**src/rtl/inst_rom_loader_if.sv**
```systemverilog
// Byte-stream / ROM-write bundle between the boot loader and its surroundings.
// master: the byte source plus ROM/CPU side; slave: the loader itself.
interface inst_rom_loader_if;
    logic        load_start;
    logic        rx_valid;
    logic [7:0]  rx_data;
    logic        we;
    logic [31:0] w_addr;
    logic [31:0] w_data;
    logic        cpu_hold;
    logic        busy;
    logic        done;
    logic        err;

    modport master (
        output load_start, rx_valid, rx_data,
        input  we, w_addr, w_data, cpu_hold, busy, done, err
    );

    modport slave (
        input  load_start, rx_valid, rx_data,
        output we, w_addr, w_data, cpu_hold, busy, done, err
    );
endinterface

```
**src/rtl/inst_rom_loader.sv**
```systemverilog
// Boot loader for the instruction ROM: a 4-byte little-endian word count followed by
// that many little-endian words, each written to the ROM at consecutive word addresses.
// The CPU is held in reset while a load runs or after a failed one.
module inst_rom_loader #(
    parameter int unsigned ROM_NUM     = 1024,
    parameter logic [31:0] BASE_ADDR   = 32'h0000_0000,
    parameter int unsigned TIMEOUT_CYC = 1000000
) (
    input logic              i_Clk,
    input logic              i_reset,
    inst_rom_loader_if.slave bus
);

    localparam logic [2:0] S_IDLE = 3'd0;
    localparam logic [2:0] S_LEN  = 3'd1;
    localparam logic [2:0] S_DATA = 3'd2;
    localparam logic [2:0] S_DONE = 3'd3;
    localparam logic [2:0] S_ERR  = 3'd4;

    localparam logic [31:0] ROM_NUM_W = 32'(ROM_NUM);
    localparam logic [31:0] TMO_W     = 32'(TIMEOUT_CYC);

    logic [2:0]  state_q,    state_d;
    logic [1:0]  byte_cnt_q, byte_cnt_d;
    logic [23:0] word_q,     word_d;      // low three bytes of the word being assembled
    logic [31:0] rem_q,      rem_d;       // words still to be written in this load
    logic [31:0] addr_q,     addr_d;      // address of the next word to write
    logic [31:0] tmo_q,      tmo_d;
    logic        we_q,       we_d;
    logic [31:0] w_addr_q,   w_addr_d;
    logic [31:0] w_data_q,   w_data_d;
    logic        hold_q,     hold_d;
    logic        busy_q,     busy_d;
    logic        done_q,     done_d;
    logic        err_q,      err_d;
    logic [31:0] full_s;                  // complete word when the 4th byte is on the bus

    assign full_s = {bus.rx_data, word_q};

    // Next-state logic: byte assembly, length check, word writes and the inter-byte timeout.
    always_comb begin
        state_d    = state_q;
        byte_cnt_d = byte_cnt_q;
        word_d     = word_q;
        rem_d      = rem_q;
        addr_d     = addr_q;
        tmo_d      = tmo_q;
        we_d       = 1'b0;
        w_addr_d   = w_addr_q;
        w_data_d   = w_data_q;

        case (state_q)
            S_IDLE, S_ERR: begin
                // A strobe coinciding with the start pulse is deliberately dropped.
                if (bus.load_start) begin
                    state_d    = S_LEN;
                    byte_cnt_d = 2'd0;
                    word_d     = 24'h00_0000;
                    rem_d      = 32'd0;
                    addr_d     = BASE_ADDR;
                    tmo_d      = 32'd0;
                end else begin
                    state_d = state_q;
                end
            end
            S_LEN, S_DATA: begin
                if ((state_q == S_DATA) && (rem_q == 32'd0)) begin
                    // Final write is on the bus this cycle; any byte arriving now is ignored.
                    state_d = S_DONE;
                end else if (bus.rx_valid) begin
                    tmo_d = 32'd0;
                    if (byte_cnt_q == 2'd3) begin
                        byte_cnt_d = 2'd0;
                        if (state_q == S_LEN) begin
                            if ((full_s == 32'd0) || (full_s > ROM_NUM_W)) begin
                                state_d = S_ERR;
                            end else begin
                                state_d = S_DATA;
                                rem_d   = full_s;
                            end
                        end else begin
                            we_d     = 1'b1;
                            w_addr_d = addr_q;
                            w_data_d = full_s;
                            addr_d   = addr_q + 32'd4;
                            rem_d    = rem_q - 32'd1;
                        end
                    end else begin
                        byte_cnt_d = byte_cnt_q + 2'd1;
                        case (byte_cnt_q)
                            2'd0:    word_d[7:0]   = bus.rx_data;
                            2'd1:    word_d[15:8]  = bus.rx_data;
                            2'd2:    word_d[23:16] = bus.rx_data;
                            default: word_d        = word_q;
                        endcase
                    end
                end else if ((tmo_q + 32'd1) == TMO_W) begin
                    // Any partially assembled word is abandoned.
                    state_d    = S_ERR;
                    byte_cnt_d = 2'd0;
                    tmo_d      = 32'd0;
                end else begin
                    tmo_d = tmo_q + 32'd1;
                end
            end
            S_DONE: begin
                state_d = S_IDLE;
            end
            default: begin
                state_d = S_IDLE;
            end
        endcase

        // Status outputs are registered decodes of the state being entered.
        hold_d = (state_d == S_LEN) || (state_d == S_DATA) || (state_d == S_ERR);
        busy_d = (state_d == S_LEN) || (state_d == S_DATA);
        done_d = (state_d == S_DONE);
        err_d  = (state_d == S_ERR);
    end

    // State and output registers with synchronous reset.
    always_ff @(posedge i_Clk) begin
        if (i_reset) begin
            state_q    <= S_IDLE;
            byte_cnt_q <= 2'd0;
            word_q     <= 24'h00_0000;
            rem_q      <= 32'd0;
            addr_q     <= 32'd0;
            tmo_q      <= 32'd0;
            we_q       <= 1'b0;
            w_addr_q   <= 32'd0;
            w_data_q   <= 32'd0;
            hold_q     <= 1'b0;
            busy_q     <= 1'b0;
            done_q     <= 1'b0;
            err_q      <= 1'b0;
        end else begin
            state_q    <= state_d;
            byte_cnt_q <= byte_cnt_d;
            word_q     <= word_d;
            rem_q      <= rem_d;
            addr_q     <= addr_d;
            tmo_q      <= tmo_d;
            we_q       <= we_d;
            w_addr_q   <= w_addr_d;
            w_data_q   <= w_data_d;
            hold_q     <= hold_d;
            busy_q     <= busy_d;
            done_q     <= done_d;
            err_q      <= err_d;
        end
    end

    assign bus.we       = we_q;
    assign bus.w_addr   = w_addr_q;
    assign bus.w_data   = w_data_q;
    assign bus.cpu_hold = hold_q;
    assign bus.busy     = busy_q;
    assign bus.done     = done_q;
    assign bus.err      = err_q;

endmodule

```
**src/flat_wrapper.sv**
```systemverilog
// flat-port wrapper written by rule: the top's interface ports become plain ports
module inst_rom_loader_flat 
#(
    parameter int unsigned ROM_NUM     = 1024,
    parameter logic [31:0] BASE_ADDR   = 32'h0000_0000,
    parameter int unsigned TIMEOUT_CYC = 1000000
)
  (i_Clk, i_reset, bus_load_start, bus_rx_valid, bus_rx_data, bus_we, bus_w_addr, bus_w_data, bus_cpu_hold, bus_busy, bus_done, bus_err);
  inst_rom_loader_if bus_i ();
  input logic i_Clk;
  input logic i_reset;
  input wire logic [$bits(bus_i.load_start)-1:0] bus_load_start;
  input wire logic [$bits(bus_i.rx_valid)-1:0] bus_rx_valid;
  input wire logic [$bits(bus_i.rx_data)-1:0] bus_rx_data;
  output wire logic [$bits(bus_i.we)-1:0] bus_we;
  output wire logic [$bits(bus_i.w_addr)-1:0] bus_w_addr;
  output wire logic [$bits(bus_i.w_data)-1:0] bus_w_data;
  output wire logic [$bits(bus_i.cpu_hold)-1:0] bus_cpu_hold;
  output wire logic [$bits(bus_i.busy)-1:0] bus_busy;
  output wire logic [$bits(bus_i.done)-1:0] bus_done;
  output wire logic [$bits(bus_i.err)-1:0] bus_err;
  assign bus_i.load_start = bus_load_start;
  assign bus_i.rx_valid = bus_rx_valid;
  assign bus_i.rx_data = bus_rx_data;
  assign bus_we = bus_i.we;
  assign bus_w_addr = bus_i.w_addr;
  assign bus_w_data = bus_i.w_data;
  assign bus_cpu_hold = bus_i.cpu_hold;
  assign bus_busy = bus_i.busy;
  assign bus_done = bus_i.done;
  assign bus_err = bus_i.err;
  inst_rom_loader #(.ROM_NUM(ROM_NUM), .BASE_ADDR(BASE_ADDR), .TIMEOUT_CYC(TIMEOUT_CYC)) u_core (.i_Clk(i_Clk), .i_reset(i_reset), .bus(bus_i));
endmodule
```
**config.mk**
```make
export PLATFORM = asap7
export DESIGN_NAME = inst_rom_loader_flat
export DESIGN_NICKNAME = d
export VERILOG_FILES = /design/src/rtl/inst_rom_loader_if.sv /design/src/rtl/inst_rom_loader.sv /design/src/flat_wrapper.sv
export SDC_FILE = /design/constraint.sdc
export NUM_CORES = 1
export LEC_CHECK = 0
export CELL_PAD_IN_SITES_DETAIL_PLACEMENT = 0
export CELL_PAD_IN_SITES_GLOBAL_PLACEMENT = 1
export CORE_AREA = 0.5 0.5 18.2 18.4
export CORNER = TC
export DETAILED_ROUTE_END_ITERATION = 10
export DIE_AREA = 0 0 18.7 18.9
export DONT_BUFFER_PORTS = 1
export GPL_TIMING_DRIVEN = 0
export PLACE_DENSITY_LB_ADDON = 0.1
export SYNTH_ARGS = -nofsm -noshare
export SYNTH_HDL_FRONTEND = slang
export SYNTH_SLANG_ARGS = --single-unit
```
**constraint.sdc**
```tcl
# times in ps, capacitances in fF
create_clock -name i_Clk -period 410 [get_ports i_Clk]
set_input_delay 41 -clock i_Clk [delete_from_list [all_inputs] [get_ports i_Clk]]
set_output_delay 41 -clock i_Clk [all_outputs]
set_load 5 [all_outputs]
```
==> results of run 1 <==
## cell type report
class	count	share of cell area, %
tie	2	0.05467
sequential	189	34.44
multi-input combinational	713	46.97
timing repair buffer	82	4.346
clock inverter	11	1.066
buffer	72	3.973
tap	132	2.405
inverter	137	3.745
clock buffer	21	2.998
## where the power goes
group | total [mW] | switching, mW | internal, mW
combinational | 0.247 | 0.139 | 0.108
sequential | 0.601 | 0.0201 | 0.581
clock | 0.501 | 0.234 | 0.267
total | 1.35 | 0.393 | 0.955
## cells by family (layout without fill, tap and decap cells)
family | count (synthesis) | after routing | synth area share, %
AOI/OAI and AO/OA | 283 | 283 | 22.99
xor gates and xnor gates | 35 | 35 | 3.986
and+or+nand+nor | 394 | 395 | 25.50
DFF | 189 | 189 | 39.03
other | 1 | 2 | 0.03098
buffers and inverters | 214 | 323 | 8.456
## state kept, by name (all words and copies together) (netlist names)
signal / count
u_core.bus.w_data: 32
u_core.rem_q: 32
u_core.tmo_q: 32
u_core.addr_q: 30
u_core.bus.w_addr: 30
u_core.word_q: 24
u_core.byte_cnt_q: 2
u_core.state_q: 2
u_core.bus.busy: 1
u_core.bus.cpu_hold: 1
u_core.bus.done: 1
u_core.bus.err: 1
u_core.bus.we: 1
## metrics by stage
stage	cells	worst slack [ps]	hold slack, ps
2_1_floorplan	1117	-50.13	51.38
3_3_place_gp	1249	-91.25	53.86
3_5_place_dp	1249	-90.08	53.84
4_1_cts	1332	-43.09	1.442
5_1_grt	1359	-55.78	2.331
6_report	1359	-47.16	6.048
## what timing repair did
action	in CTS	in global routing
cloned	2	2
hold buffers	17	1
setup buffers	34	27
pin swaps	23	12
endpoints found under the hold margin	44	2
setup endpoints to repair	169	134
resized for setup	20	6
## cells in the mapped netlist, drive strengths merged, types with 19 or more instances
cell type  number  area share, %
OR3            77            4.8
OR4            33            2.4
BUF            77            4.2
DFFHQN        189             39
OR2            27            1.7
INV           137            4.2
AO21           48            3.0
XNOR2          19            2.2
OA21           32            2.3
AOI21          38            3.1
OA211         104            8.6
AND3           37            2.3
NAND2         112            6.9
AND2           56            3.5
## worst min-delay path: cells and delay by family
| family | cells | cell delay, ps |
|---|---|---|
| AND/OR/NAND/NOR | 1 | 17 |
| AO/OA/AOI/OAI | 2 | 28 |
| buffers and inverters | 1 | 20 |
## path summary, 6_finish.rpt
path	start	to	slack [ps]	depth (start not counted)
max reg2reg	u_core.tmo_q[0]$_SDFFE_PP0P_	u_core.tmo_q[30]$_SDFFE_PP0P_	-47	12
min reg2reg	u_core.bus.w_addr[2]$_SDFFE_PP0P_	u_core.bus.w_addr[2]$_SDFFE_PP0P_	53	1
max	u_core.tmo_q[0]$_SDFFE_PP0P_	u_core.tmo_q[30]$_SDFFE_PP0P_	-47	12
min	bus_rx_valid	u_core.tmo_q[28]$_SDFFE_PP0P_	6	4
## routing by layer
layer / vias to the layer above / global-route usage, %
M1: 4048 / -
M2: 5869 / 30.85
M3: 535 / 21.95
M4: 61 / 2.728
M5: 0 / 2.036
M6: 0 / 0
M7: - / 0
==> results.md, run 1 <==
- Via Count: 10.51k
- GR Util All Layers: 11.75%
- 1st-iter DRT viols: 200
- Antenna cell count: 0
- Status: complete, but fails checks
- Die X: 18.70 um
- Asr flop ratio synth: 0%
- Failing checks: negative setup slack
- Core area: 314.7 um^2
- #FFs+latches synth: ~190
- DPL Wire Length: roughly 2400 um
- Critical path data arrival time: 528 ps
- Most frequent cells in the layout: 189 x DFFHQNx1, 137 x INVx1, 109 x NAND2x1, 104 x OA211x2
- Leakage power: 154.0 nW
- Hold WC Path Type: input pin to flop
- Final Power: 1.348 mW
- Grt ovf: 0
- IO Count: 81
- Pwr dens: 8425 nW/um^2
- Post-route antenna net violation count: 0
- CTS tree: done
- Pins Over Slew Limit: 0
- Highest metal used: M5
- Htree depth: 4
- Worst path cell trace: OR4x2 > OR4x1 > BUFx6f > OR4x1 > AO21x1 > AND5x1 > AND5x2 > OR3x1 > BUFx6f > BUFx12f > OR3x1 > AOI21x1
- Max clock buf depth: 2
- M3 WL: 1602 um
- Residual DRC count: 0
- Worst endpoint required time: 480 ps
- Die Y: 18.90 um
- Fin area: 160.0 um^2
- Setup crit start kind: flop
- M2 Wirelength: approximately 1500 um
- Vias per cell: 7.736
- Crit-path leading delay family: simple AND/OR/NAND/NOR gates
- Starting Density: ~45%
- WS Path Type: flop to flop
- Sequential cell area: between 50 and 60 um^2
- Final setup TNS: -1250 ps
- Final core occ: between 50% and 60%
- Critical Path Sink Type: flop
- Main flop type after synthesis: DFFHQNx1
- IO buf count: 0
- Synth warn: 1
- Post-layout nets: 1226
- Max-Cap Viols: 0
- Maximum number of pins on one net before global-route repair: 19
- Clock Sink Count: 189
- Final count of hold timing violations: 0
- Final WS setup: -47.16 ps
- Max FO, Critical Path: 10
- Vias in the first global route: about 9.1k
- DRT Wirelength: 3437 um
- VDD IR max: roughly 3.2 mV
- Seq/Total Area, Yosys: 39.03%
- Cells after Synth: 1116
- Min cycle time layout: 457.2 ps
- Area Growth Syn to Fin: 13.32%
- Clk pin slew, worst setup/hold paths: between 15 and 20 ps
- TritonCTS buffer count: 17
- Num rows: 66
- M4 wire len: 267 um
- Worst slew pin tran: 80.58 ps
- Fill count: 1664
- Syn Area/Cell: 0.1265 um^2
- Post-Synthesis Cell Area: 141.2 um^2
- Placer Congestion: 0.5685
- Routed wire length per instance: 2.529 um
- CP max stage delay: 56 ps
- Worst relative slew slack: between 70 and 80%
- CP max stage cell: DFFHQNx1
- Die ar.: between 300 and 400 um^2
- Drt pass-1 iters: 5
- Buf+Inv Stages, Crit Path: 3
- Dpl cell area: 145.7 um^2
- Share of post-route cells with drive strength above 1: 37.00%
- CTS root buffer: BUFx4
- Commonest non-fill, non-tap cell in the layout: DFFHQNx1
- Fmax: between 2000 and 2500 MHz
- Period Utilization, post-route: 111.5%
- Worst skew pair latency: 90 ps
- RSZ-0062 raised after global routing: true
- Cell variety after synth: 39
- Clock Skew: 8.153 ps
- First-pass GRT wire length: about 5100 um
- Multi-input logic area: 75.16 um^2
- Setup-failing EPs final: 39
No activity file was read; power rests on OpenSTA's default activity.
==> run 2, diff against run 1 <==
--- a/config.mk
+++ b/config.mk
@@ -5,12 +5,12 @@
 export SDC_FILE = /design/constraint.sdc
 export NUM_CORES = 1
 export LEC_CHECK = 0
-export CELL_PAD_IN_SITES_DETAIL_PLACEMENT = 0
-export CELL_PAD_IN_SITES_GLOBAL_PLACEMENT = 1
-export CORE_AREA = 0.5 0.5 18.2 18.4
+export CELL_PAD_IN_SITES_DETAIL_PLACEMENT = 1
+export CELL_PAD_IN_SITES_GLOBAL_PLACEMENT = 2
+export CORE_AREA = 0.5 0.5 19.9 20.1
 export CORNER = TC
 export DETAILED_ROUTE_END_ITERATION = 10
-export DIE_AREA = 0 0 18.7 18.9
+export DIE_AREA = 0 0 20.4 20.6
 export DONT_BUFFER_PORTS = 1
 export GPL_TIMING_DRIVEN = 0
 export PLACE_DENSITY_LB_ADDON = 0.1
==> results.md, run 2 (synthesized netlist as in run 1, its figures left out) <==
- Status: complete, but fails checks (unchanged)
- Failing checks: negative setup slack (unchanged)
- Die X: 20.40 um (was 18.70 um)
- FF-to-FF setup slack: -49 ps (was -47 ps)
- CP max stage cell: DFFHQNx1 (unchanged)
- Setup-failing EPs final: 37 (was 39)
- Worst relative slew slack: 72.02% (was 74.82%)
- First-pass GRT wire length: 5568 um (was 5132 um)
- IO buf count: 0 (unchanged)
- Vias in the first global route: 9545 (was 9099)
- Worst hold start: bus_rx_valid (unchanged)
- Htree depth: 4 (unchanged)
- IO Count: 81 (unchanged)
- WS Path Type: flop to flop (unchanged)
- R2R Path Start: u_core.tmo_q[0]$_SDFFE_PP0P_ (unchanged)
- Area Growth Syn to Fin: 13.36% (was 13.32%)
- DPL Wire Length: 2620 um (was 2390 um)
- Num rows: 72 (was 66)
- Hold path endpoint: u_core.tmo_q[11]$_SDFFE_PP0P_ (was u_core.tmo_q[28]$_SDFFE_PP0P_)
- Drt pass-1 iters: 4 (was 5)
- Hold depth: 4 (unchanged)
- Antenna cell count: 0 (unchanged)
- Max FO, Critical Path: 10 (unchanged)
- Grt ovf: 0 (unchanged)
- Crit. path cell count: 12 (unchanged)
- Clk pin slew, worst setup/hold paths: 18 ps (was 20 ps)
- 1st-iter DRT viols: 204 (was 200)
- Maximum number of pins on one net before global-route repair: 17 (was 19)
- Fill count: 2387 (was 1664)
- Die Y: 20.60 um (was 18.90 um)
- Reg2reg path depth: 12 (unchanged)
- Hold WC Path Type: input pin to flop (unchanged)
- Worst slew pin tran: 89.55 ps (was 80.58 ps)
- TritonCTS buffer count: 17 (unchanged)
- Worst skew pair latency: 89 ps (was 90 ps)
- Core area: 375.8 um^2 (was 314.7 um^2)
- Via Count: 10.46k (was 10.51k)
- Post-route antenna net violation count: 0 (unchanged)
- CP max stage delay: 56 ps (about the same)
- CTS tree: done (unchanged)
- Clock Skew: 7.467 ps (was 8.153 ps)
- Leakage power: 153.7 nW (was 154.0 nW)
- Placer Congestion: 0.5519 (was 0.5685)
- Die ar.: 420.2 um^2 (was 353.4 um^2)
- Starting Density: 37.57% (was 44.88%)
- Fin area: 160.1 um^2 (was 160.0 um^2)
- RSZ-0062 raised after global routing: true (unchanged)
- DRT Wirelength: 3798 um (was 3437 um)
- Most frequent cells in the layout: 186 x DFFHQNx1, 137 x INVx1, 109 x NAND2x1, 104 x OA211x2, 75 x OR3x1 (was 189 x DFFHQNx1, 137 x INVx1, 109 x NAND2x1, 104 x OA211x2)
- Max-Cap Viols: 0 (unchanged)
- Final count of hold timing violations: 0 (unchanged)
- Max clock buf depth: 2 (unchanged)
- CTS root buffer: BUFx4 (unchanged)
- Min Hold Slack: 5.089 ps (was 6.048 ps)
- Post-layout nets: 1224 (was 1226)
- GR Util All Layers: 10.90% (was 11.75%)
- Clock Sink Count: 189 (unchanged)
- Reg2reg end: u_core.tmo_q[18]$_SDFFE_PP0P_ (was u_core.tmo_q[30]$_SDFFE_PP0P_)
- Setup crit start: u_core.tmo_q[0]$_SDFFE_PP0P_ (unchanged)
- Dpl cell area: 146.1 um^2 (was 145.7 um^2)
- Pwr dens: 8211 nW/um^2 (was 8425 nW/um^2)
- Commonest non-fill, non-tap cell in the layout: DFFHQNx1 (unchanged)
- Final Power: 1.314 mW (was 1.348 mW)
- Critical path data arrival time: 531 ps (was 528 ps)
- Pins Over Slew Limit: 0 (unchanged)
- Residual DRC count: 0 (unchanged)
- Min cycle time layout: 458.9 ps (was 457.2 ps)
- Crit-path leading delay family: simple AND/OR/NAND/NOR gates (unchanged)
- Worst endpoint required time: 482 ps (was 480 ps)
- Worst path cell trace: OR4x2 > OR4x1 > BUFx6f > OR4x1 > AO21x1 > AND5x1 > AND5x2 > OR3x1 > BUFx6f > BUFx12f > OR3x1 > AOI21x1 (unchanged)
- Critical Path Sink Type: flop (unchanged)
- VDD IR max: 3.035 mV (was 3.211 mV)
- Buf+Inv Stages, Crit Path: 3 (unchanged)
- Routed wire length per instance: 2.774 um (was 2.529 um)
- Setup crit start kind: flop (unchanged)
- Fmax: 2179 MHz (was 2187 MHz)
- Share of post-route cells with drive strength above 1: 37.14% (was 37.00%)
- Vias per cell: 7.637 (was 7.736)
- Final WS setup: -48.89 ps (was -47.16 ps)
- Period Utilization, post-route: 111.9% (was 111.5%)
## run 2: cell types whose count changed in the layout (fill, tap and decap cells not counted), moves of 3 or more
cell / before / now
BUFx2: 75 / 67
BUFx6f: 13 / 20
INVx8: 3 / 0
DFFHQNx1: 189 / 186
BUFx4f: 1 / 5
INVx3: 1 / 4
BUFx3: 65 / 61
DFFHQNx2: 0 / 3
## run 2: power by group
part / internal [mW] / switching (mW) / leakage [nW]
combinational: 0.113 / 0.142 / 104
clock: 0.238 / 0.218 / 7.70
sequential: 0.582 / 0.0212 / 42.0
## run 2: routing by layer
layer	vias to the layer above	share of wire [%]	track usage, %	wire length, um
M6	0	0	0	0
M1	4045	-	-	-
M2	5937	45	27.53	1716
M7	-	0	0	0
M5	0	1.6	2.072	60
M4	66	6.5	2.674	248
M3	407	47	20.95	1772
## run 2: final cells by class
type	count	area (um^2)	share of cell area (%)
buffer	75	7.057	4.408
clock buffer	23	4.520	2.824
clock inverter	9	1.254	0.7833
inverter	137	5.992	3.744
multi-input combinational	714	75.19	46.97
sequential	189	55.16	34.46
tap	144	4.199	2.623
tie	2	0.08748	0.05465
timing repair buffer	76	6.619	4.135
## run 2: metrics by stage
step	setup TNS (ps)	setup slack (ps)	std cells	util, %
floorplan	-1447	-50.13	1117	-
detailed placement	-7660	-94.24	1261	38.87
global placement	-7652	-95.33	1261	38.87
CTS	-1292	-48.19	1355	42.10
global route	-1785	-61.45	1369	42.59
finish	-1338	-48.89	1369	42.59
## run 2: worst min-delay path, cell delays in order
cell and delay, ps:
OR3x1 14, BUFx6f 22, OR4x1 20, AOI21x1 9
## run 2: how the worst max path moves through the flow
stage,to,slack (ps)
global route,u_core.tmo_q[3]$_SDFFE_PP0P_,-61
detailed placement,u_core.tmo_q[22]$_SDFFE_PP0P_,-94
global placement,u_core.tmo_q[17]$_SDFFE_PP0P_,-95
CTS,u_core.tmo_q[15]$_SDFFE_PP0P_,-48
finish,u_core.tmo_q[18]$_SDFFE_PP0P_,-49
floorplan,u_core.tmo_q[18]$_SDFFE_PP0P_,-50
## run 2: repair_timing
item | CTS | global route
hold buffers | 16 | 1
cloned | 6 | 0
resized for setup | 36 | 18
endpoints found under the setup margin | 169 | 135
hold endpoints to repair | 45 | 1
setup buffers | 42 | 13
pin swaps | 18 | 9
==> run 3, diff against run 2 <==
--- a/config.mk
+++ b/config.mk
@@ -5,6 +5,7 @@
 export SDC_FILE = /design/constraint.sdc
 export NUM_CORES = 1
 export LEC_CHECK = 0
+export CAP_MARGIN = 20
 export CELL_PAD_IN_SITES_DETAIL_PLACEMENT = 1
 export CELL_PAD_IN_SITES_GLOBAL_PLACEMENT = 2
 export CORE_AREA = 0.5 0.5 19.9 20.1
@@ -14,6 +15,7 @@
 export DONT_BUFFER_PORTS = 1
 export GPL_TIMING_DRIVEN = 0
 export PLACE_DENSITY_LB_ADDON = 0.1
+export SETUP_SLACK_MARGIN = 2.0
 export SYNTH_ARGS = -nofsm -noshare
 export SYNTH_HDL_FRONTEND = slang
 export SYNTH_SLANG_ARGS = --single-unit
==> results.md, run 3 (synthesized netlist as in run 1, its figures left out) <==
- Status: complete, but fails checks (unchanged)
- Failing checks: negative setup slack (unchanged)
- Antenna cell count: 0 (unchanged)
- Most frequent cells in the layout: 186 x DFFHQNx1, 137 x INVx1, 109 x NAND2x1, 104 x OA211x2, 75 x OR3x1 (unchanged)
- Buf+Inv Stages, Crit Path: 3 (unchanged)
- Grt ovf: 0 (unchanged)
- Max FO, Critical Path: 10 (unchanged)
- GR Util All Layers: 10.89% (was 10.90%)
- Vias per cell: 7.643 (was 7.637)
- Non-Filler Instances: 1370 (was 1369)
- CTS tree: done (unchanged)
- Dpl cell area: 146.1 um^2 (unchanged)
- Switching share of total power: 29.01% (was 29.03%)
- Setup-failing EPs final: 36 (was 37)
- Dpl cells: 1261 (unchanged)
- Die ar.: 420.2 um^2 (unchanged)
- Die X: 20.40 um (unchanged)
- CP max stage cell: DFFHQNx1 (unchanged)
- Pwr dens: 8224 nW/um^2 (was 8211 nW/um^2)
- IO Count: 81 (unchanged)
- Fmax: 2177 MHz (was 2179 MHz)
- DRT Wirelength: 3797 um (was 3798 um)
- Flop pwr share: 45.9% (about the same)
- Post-route antenna net violation count: 0 (unchanged)
- Period Utilization, post-route: 112.0% (was 111.9%)
- GRT M4 Usage: 2.674% (unchanged)
- Commonest non-fill, non-tap cell in the layout: DFFHQNx1 (unchanged)
- Htree depth: 4 (unchanged)
- Final WS setup: -49.26 ps (was -48.89 ps)
- Worst path cell trace: OR4x2 > OR4x1 > BUFx6f > OR4x1 > AO21x1 > AND5x1 > AND5x2 > OR3x1 > BUFx6f > BUFx12f > OR3x1 > AOI21x1 (unchanged)
- 1st-iter DRT viols: 177 (was 204)
- Core area: 375.8 um^2 (unchanged)
- WS Path Type: flop to flop (unchanged)
- Power share of the combinational group: 19.4% (about the same)
- Psw: 0.3815 mW (was 0.3816 mW)
- Starting Density: 37.57% (unchanged)
- Worst slew pin tran: 87.73 ps (was 89.55 ps)
- Critical Path Sink Type: flop (unchanged)
- Leakage power: 153.2 nW (was 153.7 nW)
- FF-to-FF setup slack: -49 ps (about the same)
- Min cycle time layout: 459.3 ps (was 458.9 ps)
- Max clock buf depth: 2 (unchanged)
- Grt M3 use: 20.92% (was 20.95%)
- CTS root buffer: BUFx4 (unchanged)
- CP max stage delay: 56 ps (about the same)
- VDD IR max: 3.029 mV (was 3.035 mV)
- Worst relative slew slack: 72.58% (was 72.02%)
- Max-Cap Viols: 0 (unchanged)
- Pint: 0.9332 mW (was 0.9327 mW)
- Post-layout nets: 1225 (was 1224)
- Vias in the first global route: 9546 (was 9545)
- Routed wire length per instance: 2.772 um (was 2.774 um)
- TritonCTS buffer count: 17 (unchanged)
- Hold WC Path Type: input pin to flop (unchanged)
- Critical path data arrival time: 530 ps (was 531 ps)
- Maximum number of pins on one net before global-route repair: 17 (unchanged)
- Area Growth Syn to Fin: 13.23% (was 13.36%)
- IO buf count: 0 (unchanged)
- Setup crit start kind: flop (unchanged)
- Fill count: 2390 (was 2387)
- Share of post-route cells with drive strength above 1: 37.11% (was 37.14%)
- DPL Wire Length: 2620 um (unchanged)
- Num rows: 72 (unchanged)
- Gr busiest metal: M2 (unchanged)
- Fin area: 159.9 um^2 (was 160.1 um^2)
- Worst endpoint required time: 481 ps (was 482 ps)
- Crit-path leading delay family: simple AND/OR/NAND/NOR gates (unchanged)
- Clk pin slew, worst setup/hold paths: 18 ps (about the same)
- Worst skew pair latency: 90 ps (was 89 ps)
- Drt pass-1 iters: 4 (unchanged)
- Via Count: 10.47k (was 10.46k)
- Clk pwr share: 34.7% (about the same)
- Die Y: 20.60 um (unchanged)
- Pins Over Slew Limit: 0 (unchanged)
- Placer Congestion: 0.5519 (unchanged)
- Residual DRC count: 0 (unchanged)
- RSZ-0062 raised after global routing: true (unchanged)
- First-pass GRT wire length: 5564 um (was 5568 um)
- Clock Sink Count: 189 (unchanged)
- M2 Track Usage GR: 27.53% (unchanged)
- Final count of hold timing violations: 0 (unchanged)
- Clock Skew: 7.520 ps (was 7.467 ps)
- Min Hold Slack: 5.127 ps (was 5.089 ps)
## run 3: power by group through the flow
stage | clock network (mW) | logic, mW | registers (mW)
after floorplan | 0 | 0.202 | 0.618
after global placement | 0 | 0.233 | 0.623
after detailed placement | 0 | 0.233 | 0.623
after CTS | 0.463 | 0.248 | 0.603
after global routing | 0.478 | 0.266 | 0.604
final | 0.456 | 0.255 | 0.603
## run 3: metrics by stage
stage	setup WS [ps]	util [%]	setup TNS (ps)	power (mW)
2_1_floorplan	-50.13	-	-1447	0.8198
5_1_grt	-61.45	42.54	-1782	1.348
4_1_cts	-48.19	42.14	-1290	1.314
6_report	-49.26	42.54	-1342	1.315
3_5_place_dp	-94.24	38.87	-7660	0.8561
3_3_place_gp	-95.33	38.87	-7652	0.8560
## run 3: per-layer routing
metal	wire length (um)	part of all wire, %
M5	60	1.6
M7	0	0
M3	1775	47
M4	260	6.8
M6	0	0
M2	1700	45
## run 3: cell type report
class,count,area (um^2),area share [%]
clock inverters,9,1.254,0.7842
plain buffers,74,6.751,4.222
multi-input cells,714,75.13,46.99
flip-flops and latches,189,55.16,34.50
tie cells,2,0.08748,0.05471
repair buffers,78,6.794,4.250
clock buffers,23,4.520,2.827
inverters,137,5.992,3.748
well taps,144,4.199,2.626
## run 3: worst register-to-register path: cells and delay by family (launching register included)
| family | cells | stage delay, ps |
|---|---|---|
| compound gates | 2 | 38 |
| buf+inv | 3 | 80 |
| simple gates | 7 | 269 |
| flops | 1 | 56 |
## run 3: final timing paths
check / endpoint / startpoint / depth (start not counted)
min reg2reg: u_core.bus.w_addr[2]$_SDFFE_PP0P_ / u_core.bus.w_addr[2]$_SDFFE_PP0P_ / 1
max: u_core.tmo_q[30]$_SDFFE_PP0P_ / u_core.tmo_q[0]$_SDFFE_PP0P_ / 12
max reg2reg: u_core.tmo_q[30]$_SDFFE_PP0P_ / u_core.tmo_q[0]$_SDFFE_PP0P_ / 12
min: u_core.tmo_q[11]$_SDFFE_PP0P_ / bus_rx_valid / 4
## run 3: timing repair
item,4_1_cts,5_1_grt
resized for setup,40,7
hold buffers,16,1
pin swaps,16,5
setup endpoints to repair,171,132
endpoints found under the hold margin,45,1
cloned,6,0
setup buffers,42,15
